--- config.mk ---
export PLATFORM = asap7
export DESIGN_NAME = instruction_fetch_flat
export DESIGN_NICKNAME = d
export VERILOG_FILES = /design/src/rtl/instruction_fetch_if.sv /design/src/rtl/instruction_fetch.sv /design/src/flat_wrapper.sv
export SDC_FILE = /design/constraint.sdc
export NUM_CORES = 1
export LEC_CHECK = 0
export BUFFER_PORTS_ARGS = -buffer_cell BUFx2_ASAP7_75t_R
export CAP_MARGIN = 40
export CORE_MARGIN = 1
export CORE_UTILIZATION = 54
export CORNER = BC
export CTS_CLUSTER_SIZE = 25
export DETAILED_ROUTE_END_ITERATION = 6
export GPL_ROUTABILITY_DRIVEN = 0
export PLACE_DENSITY_LB_ADDON = 0.12
export SLEW_MARGIN = 40
export SYNTH_ARGS = -nofsm -noshare
export SYNTH_HDL_FRONTEND = slang
export SYNTH_SLANG_ARGS = --single-unit
--- constraint.sdc ---
# times in ps, capacitances in fF
create_clock -name clock -period 565 [get_ports clock]
set_input_delay 113 -clock clock [delete_from_list [all_inputs] [get_ports clock]]
set_output_delay 113 -clock clock [all_outputs]
set_load 5 [all_outputs]
--- src/rtl/instruction_fetch_if.sv ---
// Instruction memory read bus between the fetch stage and instruction memory.
// Carries one single-outstanding 32-bit read per req/ack handshake.
//   mem_req   : read request, held high until acknowledged (fetch -> memory)
//   mem_addr  : read address, stable while mem_req is high (fetch -> memory)
//   mem_ack   : response strobe, mem_rdata valid in the same cycle (memory -> fetch)
//   mem_rdata : instruction word (memory -> fetch)
// Modports: master = fetch stage, slave = instruction memory.
interface instruction_fetch_if #(
    parameter int unsigned ADDR_W  = 64,
    parameter int unsigned INSTR_W = 32
) ();
    logic               mem_req;
    logic [ADDR_W-1:0]  mem_addr;
    logic               mem_ack;
    logic [INSTR_W-1:0] mem_rdata;

    modport master (
        output mem_req,
        output mem_addr,
        input  mem_ack,
        input  mem_rdata
    );

    modport slave (
        input  mem_req,
        input  mem_addr,
        output mem_ack,
        output mem_rdata
    );
endinterface

--- src/rtl/instruction_fetch.sv ---
// Fetch stage downstream of the program counter. Samples PC_in in IDLE, issues one
// instruction read over the mem bus, holds the word in IR for decode under a
// valid/ready handshake and pulses pc_load once per completed fetch. Misaligned PCs
// and memory timeouts raise a sticky fault cleared only by flush or reset.
// Ports:
//   clock, reset        : rising-edge clock, asynchronous active-low reset
//   enable              : permits a new fetch to start from IDLE
//   flush               : synchronous abort back to IDLE, clears IR valid and fault
//   PC_in               : current PC, sampled only in IDLE
//   pc_load             : one-cycle pulse after each completed fetch
//   mem                 : instruction memory bus (master side)
//   IR, IR_PC, ir_valid : instruction register, its address and valid flag
//   decode_ready        : decode accepts IR when high with ir_valid
//   fault, fault_code   : sticky fault, 00 none / 01 misaligned / 10 timeout
module instruction_fetch #(
    parameter int unsigned ADDR_W  = 64,
    parameter int unsigned INSTR_W = 32,
    parameter int unsigned TIMEOUT = 16
) (
    input  logic                      clock,
    input  logic                      reset,
    input  logic                      enable,
    input  logic                      flush,
    input  logic [ADDR_W-1:0]         PC_in,
    output logic                      pc_load,
    instruction_fetch_if.master       mem,
    output logic [INSTR_W-1:0]        IR,
    output logic [ADDR_W-1:0]         IR_PC,
    output logic                      ir_valid,
    input  logic                      decode_ready,
    output logic                      fault,
    output logic [1:0]                fault_code
);

    localparam int unsigned CntW = (TIMEOUT > 2) ? $clog2(TIMEOUT) : 1;
    localparam logic [CntW-1:0] CntLast = CntW'(TIMEOUT - 1);

    typedef enum logic [1:0] {StIdle, StReq, StFull, StFault} state_e;

    state_e              state;
    logic [CntW-1:0]     cnt;
    logic                mem_req;
    logic [ADDR_W-1:0]   mem_addr;

    assign mem.mem_req  = mem_req;
    assign mem.mem_addr = mem_addr;

    always_ff @(posedge clock or negedge reset) begin
        if (!reset) begin
            state      <= StIdle;
            cnt        <= '0;
            mem_req    <= 1'b0;
            mem_addr   <= '0;
            IR         <= '0;
            IR_PC      <= '0;
            ir_valid   <= 1'b0;
            pc_load    <= 1'b0;
            fault      <= 1'b0;
            fault_code <= 2'b00;
        end else begin
            // pc_load is a single-cycle pulse; only the ack transition raises it.
            pc_load <= 1'b0;
            if (flush) begin
                // Flush wins over ack, timeout, accept and enable; a colliding
                // ack's word is dropped.
                state      <= StIdle;
                cnt        <= '0;
                mem_req    <= 1'b0;
                ir_valid   <= 1'b0;
                fault      <= 1'b0;
                fault_code <= 2'b00;
            end else begin
                unique case (state)
                    StIdle: begin
                        if (enable) begin
                            if (PC_in[1:0] == 2'b00) begin
                                mem_addr <= PC_in;
                                mem_req  <= 1'b1;
                                cnt      <= '0;
                                state    <= StReq;
                            end else begin
                                fault      <= 1'b1;
                                fault_code <= 2'b01;
                                state      <= StFault;
                            end
                        end
                    end
                    StReq: begin
                        cnt <= cnt + 1'b1;
                        // Ack is checked first so an ack in the last allowed
                        // request cycle is still taken.
                        if (mem.mem_ack) begin
                            IR       <= mem.mem_rdata;
                            IR_PC    <= mem_addr;
                            ir_valid <= 1'b1;
                            mem_req  <= 1'b0;
                            pc_load  <= 1'b1;
                            state    <= StFull;
                        end else if (cnt == CntLast) begin
                            mem_req    <= 1'b0;
                            fault      <= 1'b1;
                            fault_code <= 2'b10;
                            state      <= StFault;
                        end
                    end
                    StFull: begin
                        if (ir_valid && decode_ready) begin
                            ir_valid <= 1'b0;
                            state    <= StIdle;
                        end
                    end
                    StFault: begin
                        // Held until flush or reset.
                    end
                    default: state <= StIdle;
                endcase
            end
        end
    end

endmodule

--- src/flat_wrapper.sv ---
// flat-port wrapper written by rule: the top's interface ports become plain ports
module instruction_fetch_flat 
#(
    parameter int unsigned ADDR_W  = 64,
    parameter int unsigned INSTR_W = 32,
    parameter int unsigned TIMEOUT = 16
)
  (clock, reset, enable, flush, PC_in, pc_load, IR, IR_PC, ir_valid, decode_ready, fault, fault_code, mem_mem_req, mem_mem_addr, mem_mem_ack, mem_mem_rdata);
  instruction_fetch_if #(.ADDR_W(ADDR_W), .INSTR_W(INSTR_W)) mem_i ();
  input  logic clock;
  input  logic reset;
  input  logic enable;
  input  logic flush;
  input  logic [ADDR_W-1:0] PC_in;
  output logic pc_load;
  output logic [INSTR_W-1:0] IR;
  output logic [ADDR_W-1:0] IR_PC;
  output logic ir_valid;
  input  logic decode_ready;
  output logic fault;
  output logic [1:0] fault_code;
  output wire logic [$bits(mem_i.mem_req)-1:0] mem_mem_req;
  output wire logic [$bits(mem_i.mem_addr)-1:0] mem_mem_addr;
  input wire logic [$bits(mem_i.mem_ack)-1:0] mem_mem_ack;
  input wire logic [$bits(mem_i.mem_rdata)-1:0] mem_mem_rdata;
  assign mem_mem_req = mem_i.mem_req;
  assign mem_mem_addr = mem_i.mem_addr;
  assign mem_i.mem_ack = mem_mem_ack;
  assign mem_i.mem_rdata = mem_mem_rdata;
  instruction_fetch #(.ADDR_W(ADDR_W), .INSTR_W(INSTR_W), .TIMEOUT(TIMEOUT)) u_core (.clock(clock), .reset(reset), .enable(enable), .flush(flush), .PC_in(PC_in), .pc_load(pc_load), .mem(mem_i), .IR(IR), .IR_PC(IR_PC), .ir_valid(ir_valid), .decode_ready(decode_ready), .fault(fault), .fault_code(fault_code));
endmodule
Word-level counts from Yosys, hierarchy flattened
Cells that the tools add are included.

Add/subtract/negate cells: 1. Equal/unequal tests: 11. Bitwise logic cells: 1. Mux-type cells: 36. Reductions and logical operators: 13.

Operator list (count): $mux 2 (11); $mux 1 (16); $mux 4 (3); $ne 3x3->1 const B (4); $reduce_and 4->1 (3); $ne 3x2->1 const B (3); $reduce_and 3->1 (3); $pmux 4 s2 (1); $pmux 1 s2 (3); $pmux 2 s3 (1); $reduce_bool 3->1 (2); $reduce_and 5->1 (1); $add 4x1->4 const B (1); $eq 4x4->1 const B (1); $logic_not 2->1 (2); $ne 4x3->1 const B (1); $pmux 2 s2 (1); $reduce_bool 4->1 (1); $eq 2x1->1 const B (1); $eq 2x2->1 const B (1); $logic_and 1x1->1 (1); $not 1->1 (1).

Input port bits: 102. Register bits: 172. Output and inout bits: 166. Word-level logic and storage cells: 72.

Longest topological paths before layout
Gate-level depths: netlist of run 1.

Depth after elaboration: 5. Mapped depth: 8. Gate-level depth less buffers: 5.

Worst setup path after synthesis of run 1
OpenSTA, ideal clock, no wires.

Kind: input to register. Start: input port flush. End: register u_core.mem_addr[10], in the netlist u_core.mem.mem_addr[10]. Stages: 7. Data required time: 550.3 ps. Path slack: 316.2 ps. Arrival time: 234.1 ps. Library setup time: 14.7 ps. Path buffers: 3. Cell sequence: BUFx6f > AO21x2 > AOI21x1 > OR2x2 > BUFx12f > BUFx12f > AO21x2.

Word-level cells in the longest chain between the ends: 2.

Ends and longest elaborated chain: from (decl) (line flat_wrapper.sv:13) `input logic flush;`; $not 1->1 (no line); $reduce_and 4->1 (no line); to (signal assigned) (line instruction_fetch.sv:77) `mem_addr <= PC_in;`; to (decl) (line instruction_fetch.sv:43) `logic [ADDR_W-1:0] mem_addr;`.

No other way between the ends. A chain may end at the register's enable or synchronous reset.

Final worst setup path of run 1
Start: input port mem_mem_ack. End: register u_core.IR_PC[0].

Word-level cells in the longest chain between the ends: 1.

Ends and longest elaborated chain: from (decl) (line flat_wrapper.sv:24) `input wire logic [$bits(mem_i.mem_ack)-1:0] mem_mem_ack;`; $reduce_and 3->1 (no line); to (signal assigned) (line instruction_fetch.sv:94) `IR_PC <= mem_addr;`; to (decl) (line instruction_fetch.sv:28) `output logic [ADDR_W-1:0] IR_PC,`.

No other way between the ends.

==> metrics, run 1 <==
post-synthesis register bit count 172; setup TNS 0 ps; RSZ-0062 raised after global routing no; Final period util between 50% and 60%; Seq/Total Area, Yosys 56.81%; Placed Instances 1,277; Die W 16.58 um; ANT nets after route 0; Worst EP arrival 381 ps; WL M3 1217 um; syn avg cell area approximately 0.15 um2; final hold violations 0; share of the synthesized area in the top cell type 56.81%; worst slew pin tran 171.2 ps; port bufs 267; worst setup path start mem_mem_ack; full die area ~270 um2; count of final setup violators 0; Top FF cell, synth DFFASRHQNx1; CTS clk-pin slew, worst paths 13 ps; Final Util 70.36%; DRC 0; R2R Path Start u_core.state[0]; Synth Warn # 1; hpwl dp 1846 um; clock sinks 172; diode count 0; DR iter-0 viols 261; Yosys cell types 27; CORE AREA 207.9 um2; Layout Nets about 1,300; fmax 2.972 GHz; leading post-synthesis cells by cell area DFFASRHQNx1 57%, AO21x1 9.0%, INVx1 6.7%; drt first pass iters 4; cell taking the most area after synthesis DFFASRHQNx1; post-layout instance count excluding filler cells 1,310; via count 8,844; pwr dens 13,120 nW/um2; Top Ports 268; post-route setup slack 228.5 ps; Crit Path Class input port to register; Mapped Cells a little under 800; cts bufs inserted 17; FP Rows 53; Crit Path Max Fanout 48; grt total ovfl 0; ys async rst share 100.0%; Lkg Pwr between 0.06 and 0.07 uW; Peak VDD IR 3.999 mV; count leader, synth INVx1; Post-CTS Setup Inserts 0; Final Slew Violations 0; dpl ws about 200 ps; GRT Resource Usage Total 11.26%; Max-cap violations 0; Routed M2 length between 800 and 900 um; Clock Latency Late Sink 65 ps; final wirelength 2576 um; area delta synth->final 27.43%; Relative slew margins 46.51%; post-CTS sizing 0; layout cell share with drive strength beyond 1 between 30% and 40%; Setup crit end kind register; hold_sp u_core.fault_code[0]; CTS tree done; clock root cell BUFx4; DIE HEIGHT 16.58 um; Hold Slack around 43 ps; Wirelength per Cell 1.966 um; status completed; H-Tree Depth 4; minimum clock period 336.5 ps; Initial Util between 50 and 60%; Hold WC Path Type register to register; first-pass GRT wire length 3999 um; WL M4 between 300 and 400 um; Via density between 6 and 7; number of global-route vias before repair between 7,000 and 8,000; Clock Tree Buf Depth 2; Worst setup SP type input port; final setup skew 5.183 ps; cell area after synthesis 114.8 um2; Req. time, crit path 609 ps; largest net degree at the start of global routing 72; most common library cells after synthesis 175 x INVx1, 172 x DFFASRHQNx1, 118 x AO21x1; Hold Buf Count CTS 0
## flip-flops by register name, indices dropped and copies added, names as in the netlist
register / flops
u_core.state: 2
u_core.IR: 32
u_core.fault_code: 2
u_core.mem.mem_req: 1
u_core.cnt: 4
u_core.ir_valid: 1
u_core.mem.mem_addr: 64
u_core.IR_PC: 64
u_core.pc_load: 1
u_core.fault: 1
## cell type report
class                   count  area, um2
multi-input cells         369      35.30
clock inverters            12      1.589
fillers                  1173      61.62
repair buffers            282      21.90
flip-flops and latches    172      65.20
inverters                 177      7.800
clock buffers              20      3.849
well taps                 106      3.091
tie cells                 172      7.523
## kinds of logic after synthesis
logic type / Yosys count / share of synthesized area (%)
flops: 172 / 56.81
compound gates: 245 / 20.44
simple gates: 124 / 10.30
other cells: 1 / 0.03811
buf+inv: 240 / 12.41
## metrics by stage
stage,total power (uW),cell area (um2)
final,1919,146.3
after global routing,1972,146.3
after CTS,1924,145.9
after detailed placement,1534,140.5
after global placement,1523,139.3
after floorplan,1308,122.3
## layer usage
layer | part of all wire, % | GRT usage (%) | vias to the layer above
M7 | 0 | 0 | -
M3 | 47 | 21.65 | 727
M1 | - | - | 3181
M5 | 4.5 | 3.670 | 0
M6 | 0 | 0 | 0
M2 | 34 | 25.30 | 4774
M4 | 14 | 5.149 | 162
## cells in the final DEF, fill, tap and decap left out, drive strengths merged
| cell | synthesis | layout |
|---|---|---|
| AND2 | 4 | 4 |
| AND3 | 40 | 40 |
| AND4 | 63 | 63 |
| AO21 | 169 | 169 |
| AO32 | 1 | 1 |
| AOI21 | 2 | 2 |
| BUF | 63 | 302 |
| CKINVDC | 0 | 2 |
| DFFASRHQN | 172 | 172 |
| INV | 177 | 187 |
| NAND2 | 8 | 8 |
| NOR2 | 2 | 2 |
| OA21 | 68 | 68 |
| OA211 | 1 | 1 |
| OA22 | 1 | 1 |
| OAI21 | 2 | 2 |
| OAI22 | 1 | 1 |
| OR2 | 4 | 4 |
| OR3 | 3 | 3 |
| TIEHI | 1 | 172 |
## where the power goes
| part | switching, uW | internal [uW] | leakage [uW] |
|---|---|---|---|
| sequential | 46.9 | 597 | 0.0189 |
| combinational | 516 | 364 | 0.0429 |
| clock | 190 | 205 | 0.00460 |
| total | 753 | 1170 | 0.0663 |
## worst max-delay path, cell delays in order
cell     delay, ps
BUFx2           38
NAND2x2         91
BUFx3           46
OA21x2          26
## worst paths after layout
path	to	slack [ps]	cells after the start
worst max-delay path	u_core.IR_PC[0]	229	4
worst min-delay path	u_core.fault_code[0]	43	1
worst max register to register	u_core.IR_PC[0]	244	5
worst min register to register	u_core.fault_code[0]	43	1
max in group asynchronous	u_core.IR[7]	417	2
min in group asynchronous	u_core.mem.mem_addr[25]	53	1
Power figures use the tool's default switching activity.
==> run 2, diff against run 1 <==
Settings changed: CORE_UTILIZATION 54 to 48.
Clock period 565 ps to 295 ps, I/O delays scaled along.
==> run 2 against run 1 <==
  * Die area grew 11%
  * Hold slack lost 39 ps
  * Clock skew decreased by 1.0 ps
  * Power grew 91%
  * Global-route usage shrank 0.60 points
  * Largest cell class unchanged
  * Non-clock buffer count up 2
==> metrics, run 2 (synthesis gave the netlist of run 1 again) <==
Worst R2R Setup Slack 67 ps (-177 ps); count of final setup violators 0 (unchanged); Max-cap violations 0 (unchanged); Placed Instances 1,286 (+0.70%); Setup crit end u_core.mem.mem_addr[48]; Routed M2 length 940 um (+6.6%); Setup crit end kind register; CP cell instances INVx4 > AO21x2 > AOI21x1 > OR2x2 > BUFx3 > AO21x2; final setup skew 4.164 ps (-1.019 ps); H-Tree Depth 4 (unchanged); DIE HEIGHT 17.46 um (+5.3%); Top Ports 268 (unchanged); final wirelength 2683 um (+4.2%); area delta synth->final 27.03%; fmax about 4.4 GHz; Post-CTS Setup Inserts 0 (unchanged); layout cell share with drive strength beyond 1 37.23% (+0.10 points); Final Util 62.66% (-7.7 points); FP Rows 56 (+5.7%); DRC 0 (unchanged); drt first pass iters 3 (-1); first-pass GRT wire length 4153 um (+3.9%); cts bufs inserted 17 (unchanged); commonest non-fill, non-tap cell in the layout BUFx2; Crit path largest cell delay 60 ps (-30 ps); Crit Path Class register to register; cells on worst reg2reg path 6 (+1); CTS clk-pin slew, worst paths 15 ps (+3 ps); total power draw 3666 uW (+91%); Worst setup SP type register; Wirelength per Cell 2.036 um (+3.5%); CTS tree done; full die area 305.0 um2 (+11%); cell repeated most along the worst path AO21x2; CP top delay family compound AO/OA/AOI/OAI gates; Req. time, crit path 342 ps (-267 ps); grt total ovfl 0 (unchanged); number of global-route vias before repair 8,070 (+3.4%); Clock Latency Late Sink 63 ps (-2 ps); post-CTS sizing 0 (unchanged); RSZ-0062 raised after global routing no; DR iter-0 viols 245 (-6.1%); via count 8,718 (-1.4%); setup TNS 0 ps (unchanged); GRT Resource Usage Total 10.66% (-0.60 points); Initial Util 49.32% (-5.9 points); final hold violations 0 (unchanged); Buf/Inv on CP 2 (unchanged); worst setup path start u_core.state[0]; Via density 6.615 (-2.0%); Die W 17.46 um (+5.3%); CORE AREA 232.7 um2 (+12%); Worst EP arrival 275 ps (-106 ps); Final period util 77.28%; port bufs 267 (unchanged); clock root cell BUFx4; clock sinks 172 (unchanged); ANT nets after route 0 (unchanged); Peak VDD IR 7.587 mV (+90%); Lkg Pwr 0.06598 uW (-0.56%); pwr dens 25,140 nW/um2 (+92%); Clock Tree Buf Depth 2 (unchanged); diode count 0 (unchanged); minimum clock period 228.0 ps; largest net degree at the start of global routing 84 (+17%); critical path depth 6 (+2); worst slew pin tran 126.5 ps (-44.69 ps); reg2reg end u_core.mem.mem_addr[48]; Hold WC Path Type input port to async pin; status completed; Relative slew margins 60.47% (+14 points); Worst path slowest cell DFFASRHQNx1; Regs by FF count u_core.IR_PC x64, u_core.mem.mem_addr x64, u_core.IR x32; Hold Slack 3.720 ps (-39.36 ps); Final Slew Violations 0 (unchanged); most frequent cells in the layout 269 x BUFx2, 175 x INVx1, 172 x DFFASRHQNx1, 172 x TIEHIx1, 118 x AO21x1; WL M4 357 um (-0.83%); Crit Path Max Fanout 36 (-25%); Hold Buf Count CTS 0 (unchanged); post-layout instance count excluding filler cells 1,318 (+0.61%); hpwl dp 1837 um (-0.48%); R2R Path Start u_core.state[0]; WL M3 1253 um (+3.0%); Layout Nets 1,295 (+0.15%)
## run 2: changes by cell type in the layout (fill, tap and decap cells not counted), moves of 2 or more
cell	previous run	this run
BUFx16f	3	0
BUFx6f	1	9
INVx5	7	4
BUFx2	267	269
BUFx12f	2	0
INVx4	2	4
## run 2: stage by stage
step	worst slack, ps	cell area, um2
finish	67.01	145.8
global route	60.00	145.8
CTS	69.86	145.8
detailed placement	64.29	140.6
global placement	64.58	140.6
floorplan	100.2	122.3
## run 2: report_power, final
group	internal, uW	leakage, uW	switching (uW)
sequential	1140	0.0189	89.6
combinational	694	0.0426	988
clock	401	0.00453	350
total	2240	0.0660	1430
## run 2: per-layer routing
metal,vias to the layer above,share of wire (%),track usage [%]
M4,160,13,4.713
M7,-,0,0
M1,3185,-,-
M5,2,4.9,3.423
M3,633,47,20.60
M2,4738,35,24.07
M6,0,0,0
## run 2: final cells by class
type,instances,area (um2)
clock buffer,22,4.053
clock inverter,10,1.166
fill,1338,86.90
inverter,177,7.800
multi-input combinational,369,35.30
sequential,172,65.20
tap,112,3.266
tie,172,7.523
timing repair buffer,284,21.49
## run 2: worst reg2reg max path, stage delays in order (launching register included)
cell         delay [ps]
DFFASRHQNx1          60
INVx4                13
AO21x2               23
AOI21x1              21
OR2x2                21
BUFx3                36
AO21x2               38
## run 2: worst min-delay path by stage
stage | startpoint | end | slack, ps | cells past startpoint
after CTS | reset | u_core.IR_PC[26] | 7 | 1
after global routing | reset | u_core.IR_PC[26] | 6 | 1
after detailed placement | u_core.fault_code[0] | u_core.fault_code[0] | 40 | 1
after global placement | u_core.fault_code[0] | u_core.fault_code[0] | 40 | 1
after floorplan | u_core.fault_code[0] | u_core.fault_code[0] | 37 | 1
final | reset | u_core.IR_PC[26] | 4 | 1
==> run 3, diff against run 2 <==
Settings changed: CORE_UTILIZATION 48 to 53.
Clock period 295 ps to 230 ps, I/O delays scaled along.
==> run 3 against run 2 <==
  * Global-route usage grew 0.95 points
  * Via count grew 2.3%
  * Routed wire length shrank 0.19%
  * Sequential power grew 28%
  * Critical endpoint is now u_core.IR_PC[60]
  * Utilization grew 6.3 points
  * Hold slack lost 0.85 ps
  * Setup slack lost 56 ps
  * Register-to-register slack lost 56 ps
  * Largest cell class unchanged
  * Final cell count grew 1.3%
  * Die area shrank 8.4%
==> metrics, run 3 (synthesis gave the netlist of run 1 again) <==
CORE AREA 214.2 um2 (-8.0%); Max-cap violations 0 (unchanged); post-CTS sizing 0 (unchanged); diode count 0 (unchanged); commonest non-fill, non-tap cell in the layout BUFx2; clock sinks 172 (unchanged); ANT nets after route 0 (unchanged); Layout Nets 1,316 (+1.6%); FP Rows 54 (-3.6%); R2R Path Start u_core.state[0]; Initial Util 53.59% (+4.3 points); Buf/Inv on CP 2 (unchanged); Crit Path Class register to register; final hold violations 0 (unchanged); most frequent cells in the layout 279 x BUFx2, 175 x INVx1, 172 x DFFASRHQNx1, 172 x TIEHIx1, 118 x AO21x1; hold_sp mem_mem_rdata[10]; count of final setup violators 0 (unchanged); status completed; Peak VDD IR 8.500 mV (+12%); DRC 0 (unchanged); Top Ports 268 (unchanged); H-Tree Depth 4 (unchanged); DIE HEIGHT 16.72 um (-4.3%); layout cell share with drive strength beyond 1 38.30% (+1.1 points); worst setup path start u_core.state[0]; area delta synth->final 28.62%; Regs by FF count u_core.IR_PC x64, u_core.mem.mem_addr x64, u_core.IR x32; hpwl dp 1886 um (+2.7%); Hold WC Path Type input port to register; grt total ovfl 0 (unchanged); port bufs 267 (unchanged); final setup skew 3.650 ps (-0.5134 ps); Final Slew Violations 0 (unchanged); Worst path slowest cell DFFASRHQNx1; CTS clk-pin slew, worst paths 15 ps (about the same); Wirelength per Cell 2.006 um (-1.5%); Req. time, crit path 287 ps (-55 ps); Crit path largest cell delay 61 ps (about the same); Via density 6.682 (+1.0%); full die area 279.4 um2 (-8.4%); number of global-route vias before repair 8,235 (+2.0%); pwr dens 31,890 nW/um2 (+27%); cts bufs inserted 17 (unchanged); Die W 16.72 um (-4.3%); largest net degree at the start of global routing 67 (-20%); Hold Slack 2.867 ps (-0.8533 ps); Crit Path Max Fanout 48 (+33%); CP cell instances INVx4 > AND3x2 > NAND2x2 > BUFx6f > OA21x2; CTS tree done; RSZ-0062 raised after global routing no; Worst EP arrival 275 ps (about the same); total power draw 4707 uW (+28%); clock root cell BUFx4; Clock Latency Late Sink 63 ps (about the same); CP top delay family flip-flops; DR iter-0 viols 209 (-15%); Final period util 95.11% (+18 points); Lkg Pwr 0.06719 uW (+1.8%); minimum clock period 218.7 ps (-9.241 ps); Relative slew margins 47.90% (-13 points); Clock Tree Buf Depth 2 (unchanged); fmax 4.572 GHz (+4.2%); worst slew pin tran 166.7 ps (+40.23 ps); drt first pass iters 4 (+1); GRT Resource Usage Total 11.61% (+0.95 points); Setup crit end kind register; Worst setup SP type register; first-pass GRT wire length 4163 um (+0.24%); via count 8,921 (+2.3%); setup TNS 0 ps (unchanged); final wirelength 2678 um (-0.19%)
[run 3: what timing repair did]
action	in CTS	in global routing
hold buffers	2	8
setup buffers	0	0
hold endpoints to repair	8	8
[run 3: metrics by stage]
step / area (um2) / setup slack [ps] / util [%] / instances
after floorplan: 122.3 / 38.30 / - / 953
after global placement: 141.5 / 22.45 / 66.09 / 1293
after detailed placement: 141.5 / 21.59 / 66.09 / 1293
after CTS: 147.0 / 20.91 / 68.66 / 1327
after global routing: 147.6 / 7.655 / 68.93 / 1335
final: 147.6 / 11.25 / 68.93 / 1335
[run 3: layer usage]
metal	share of wire (%)	wire length, um	vias up	global-route usage (%)
M5	5.3	143	0	4.021
M1	-	-	3227	-
M7	0	0	-	0
M4	13	345	167	4.398
M2	35	929	4795	26.38
M3	47	1260	732	22.66
M6	0	0	0	0
[run 3: worst paths after layout]
check	endpoint	slack (ps)	depth (start not counted)
min reg2reg	u_core.fault_code[0]	42	1
max	u_core.IR_PC[60]	11	5
max in group asynchronous	u_core.IR[13]	149	3
min in group asynchronous	u_core.mem.mem_addr[28]	8	2
min	u_core.IR[10]	3	3
max reg2reg	u_core.IR_PC[60]	11	5
[run 3: cell type report]
class / count / area [um2]
clock buffer: 22 / 3.937
multi-input combinational: 369 / 35.30
tie: 172 / 7.523
timing repair buffer: 305 / 23.30
tap: 108 / 3.149
clock inverter: 10 / 1.414
sequential: 172 / 65.20
fill: 1212 / 66.53
inverter: 177 / 7.800
[run 3: power by group]
group / internal [uW] / switching, uW / total, uW
sequential: 1470 / 114 / 1580
combinational: 902 / 1270 / 2170
clock: 497 / 456 / 954
total: 2870 / 1840 / 4710
[run 3: worst min-delay path, delay by kind of cell]
kind                   cells  cell delay (ps)
buffers and inverters      1               11
AND/OR/NAND/NOR            1               10
AO/OA/AOI/OAI              1               12
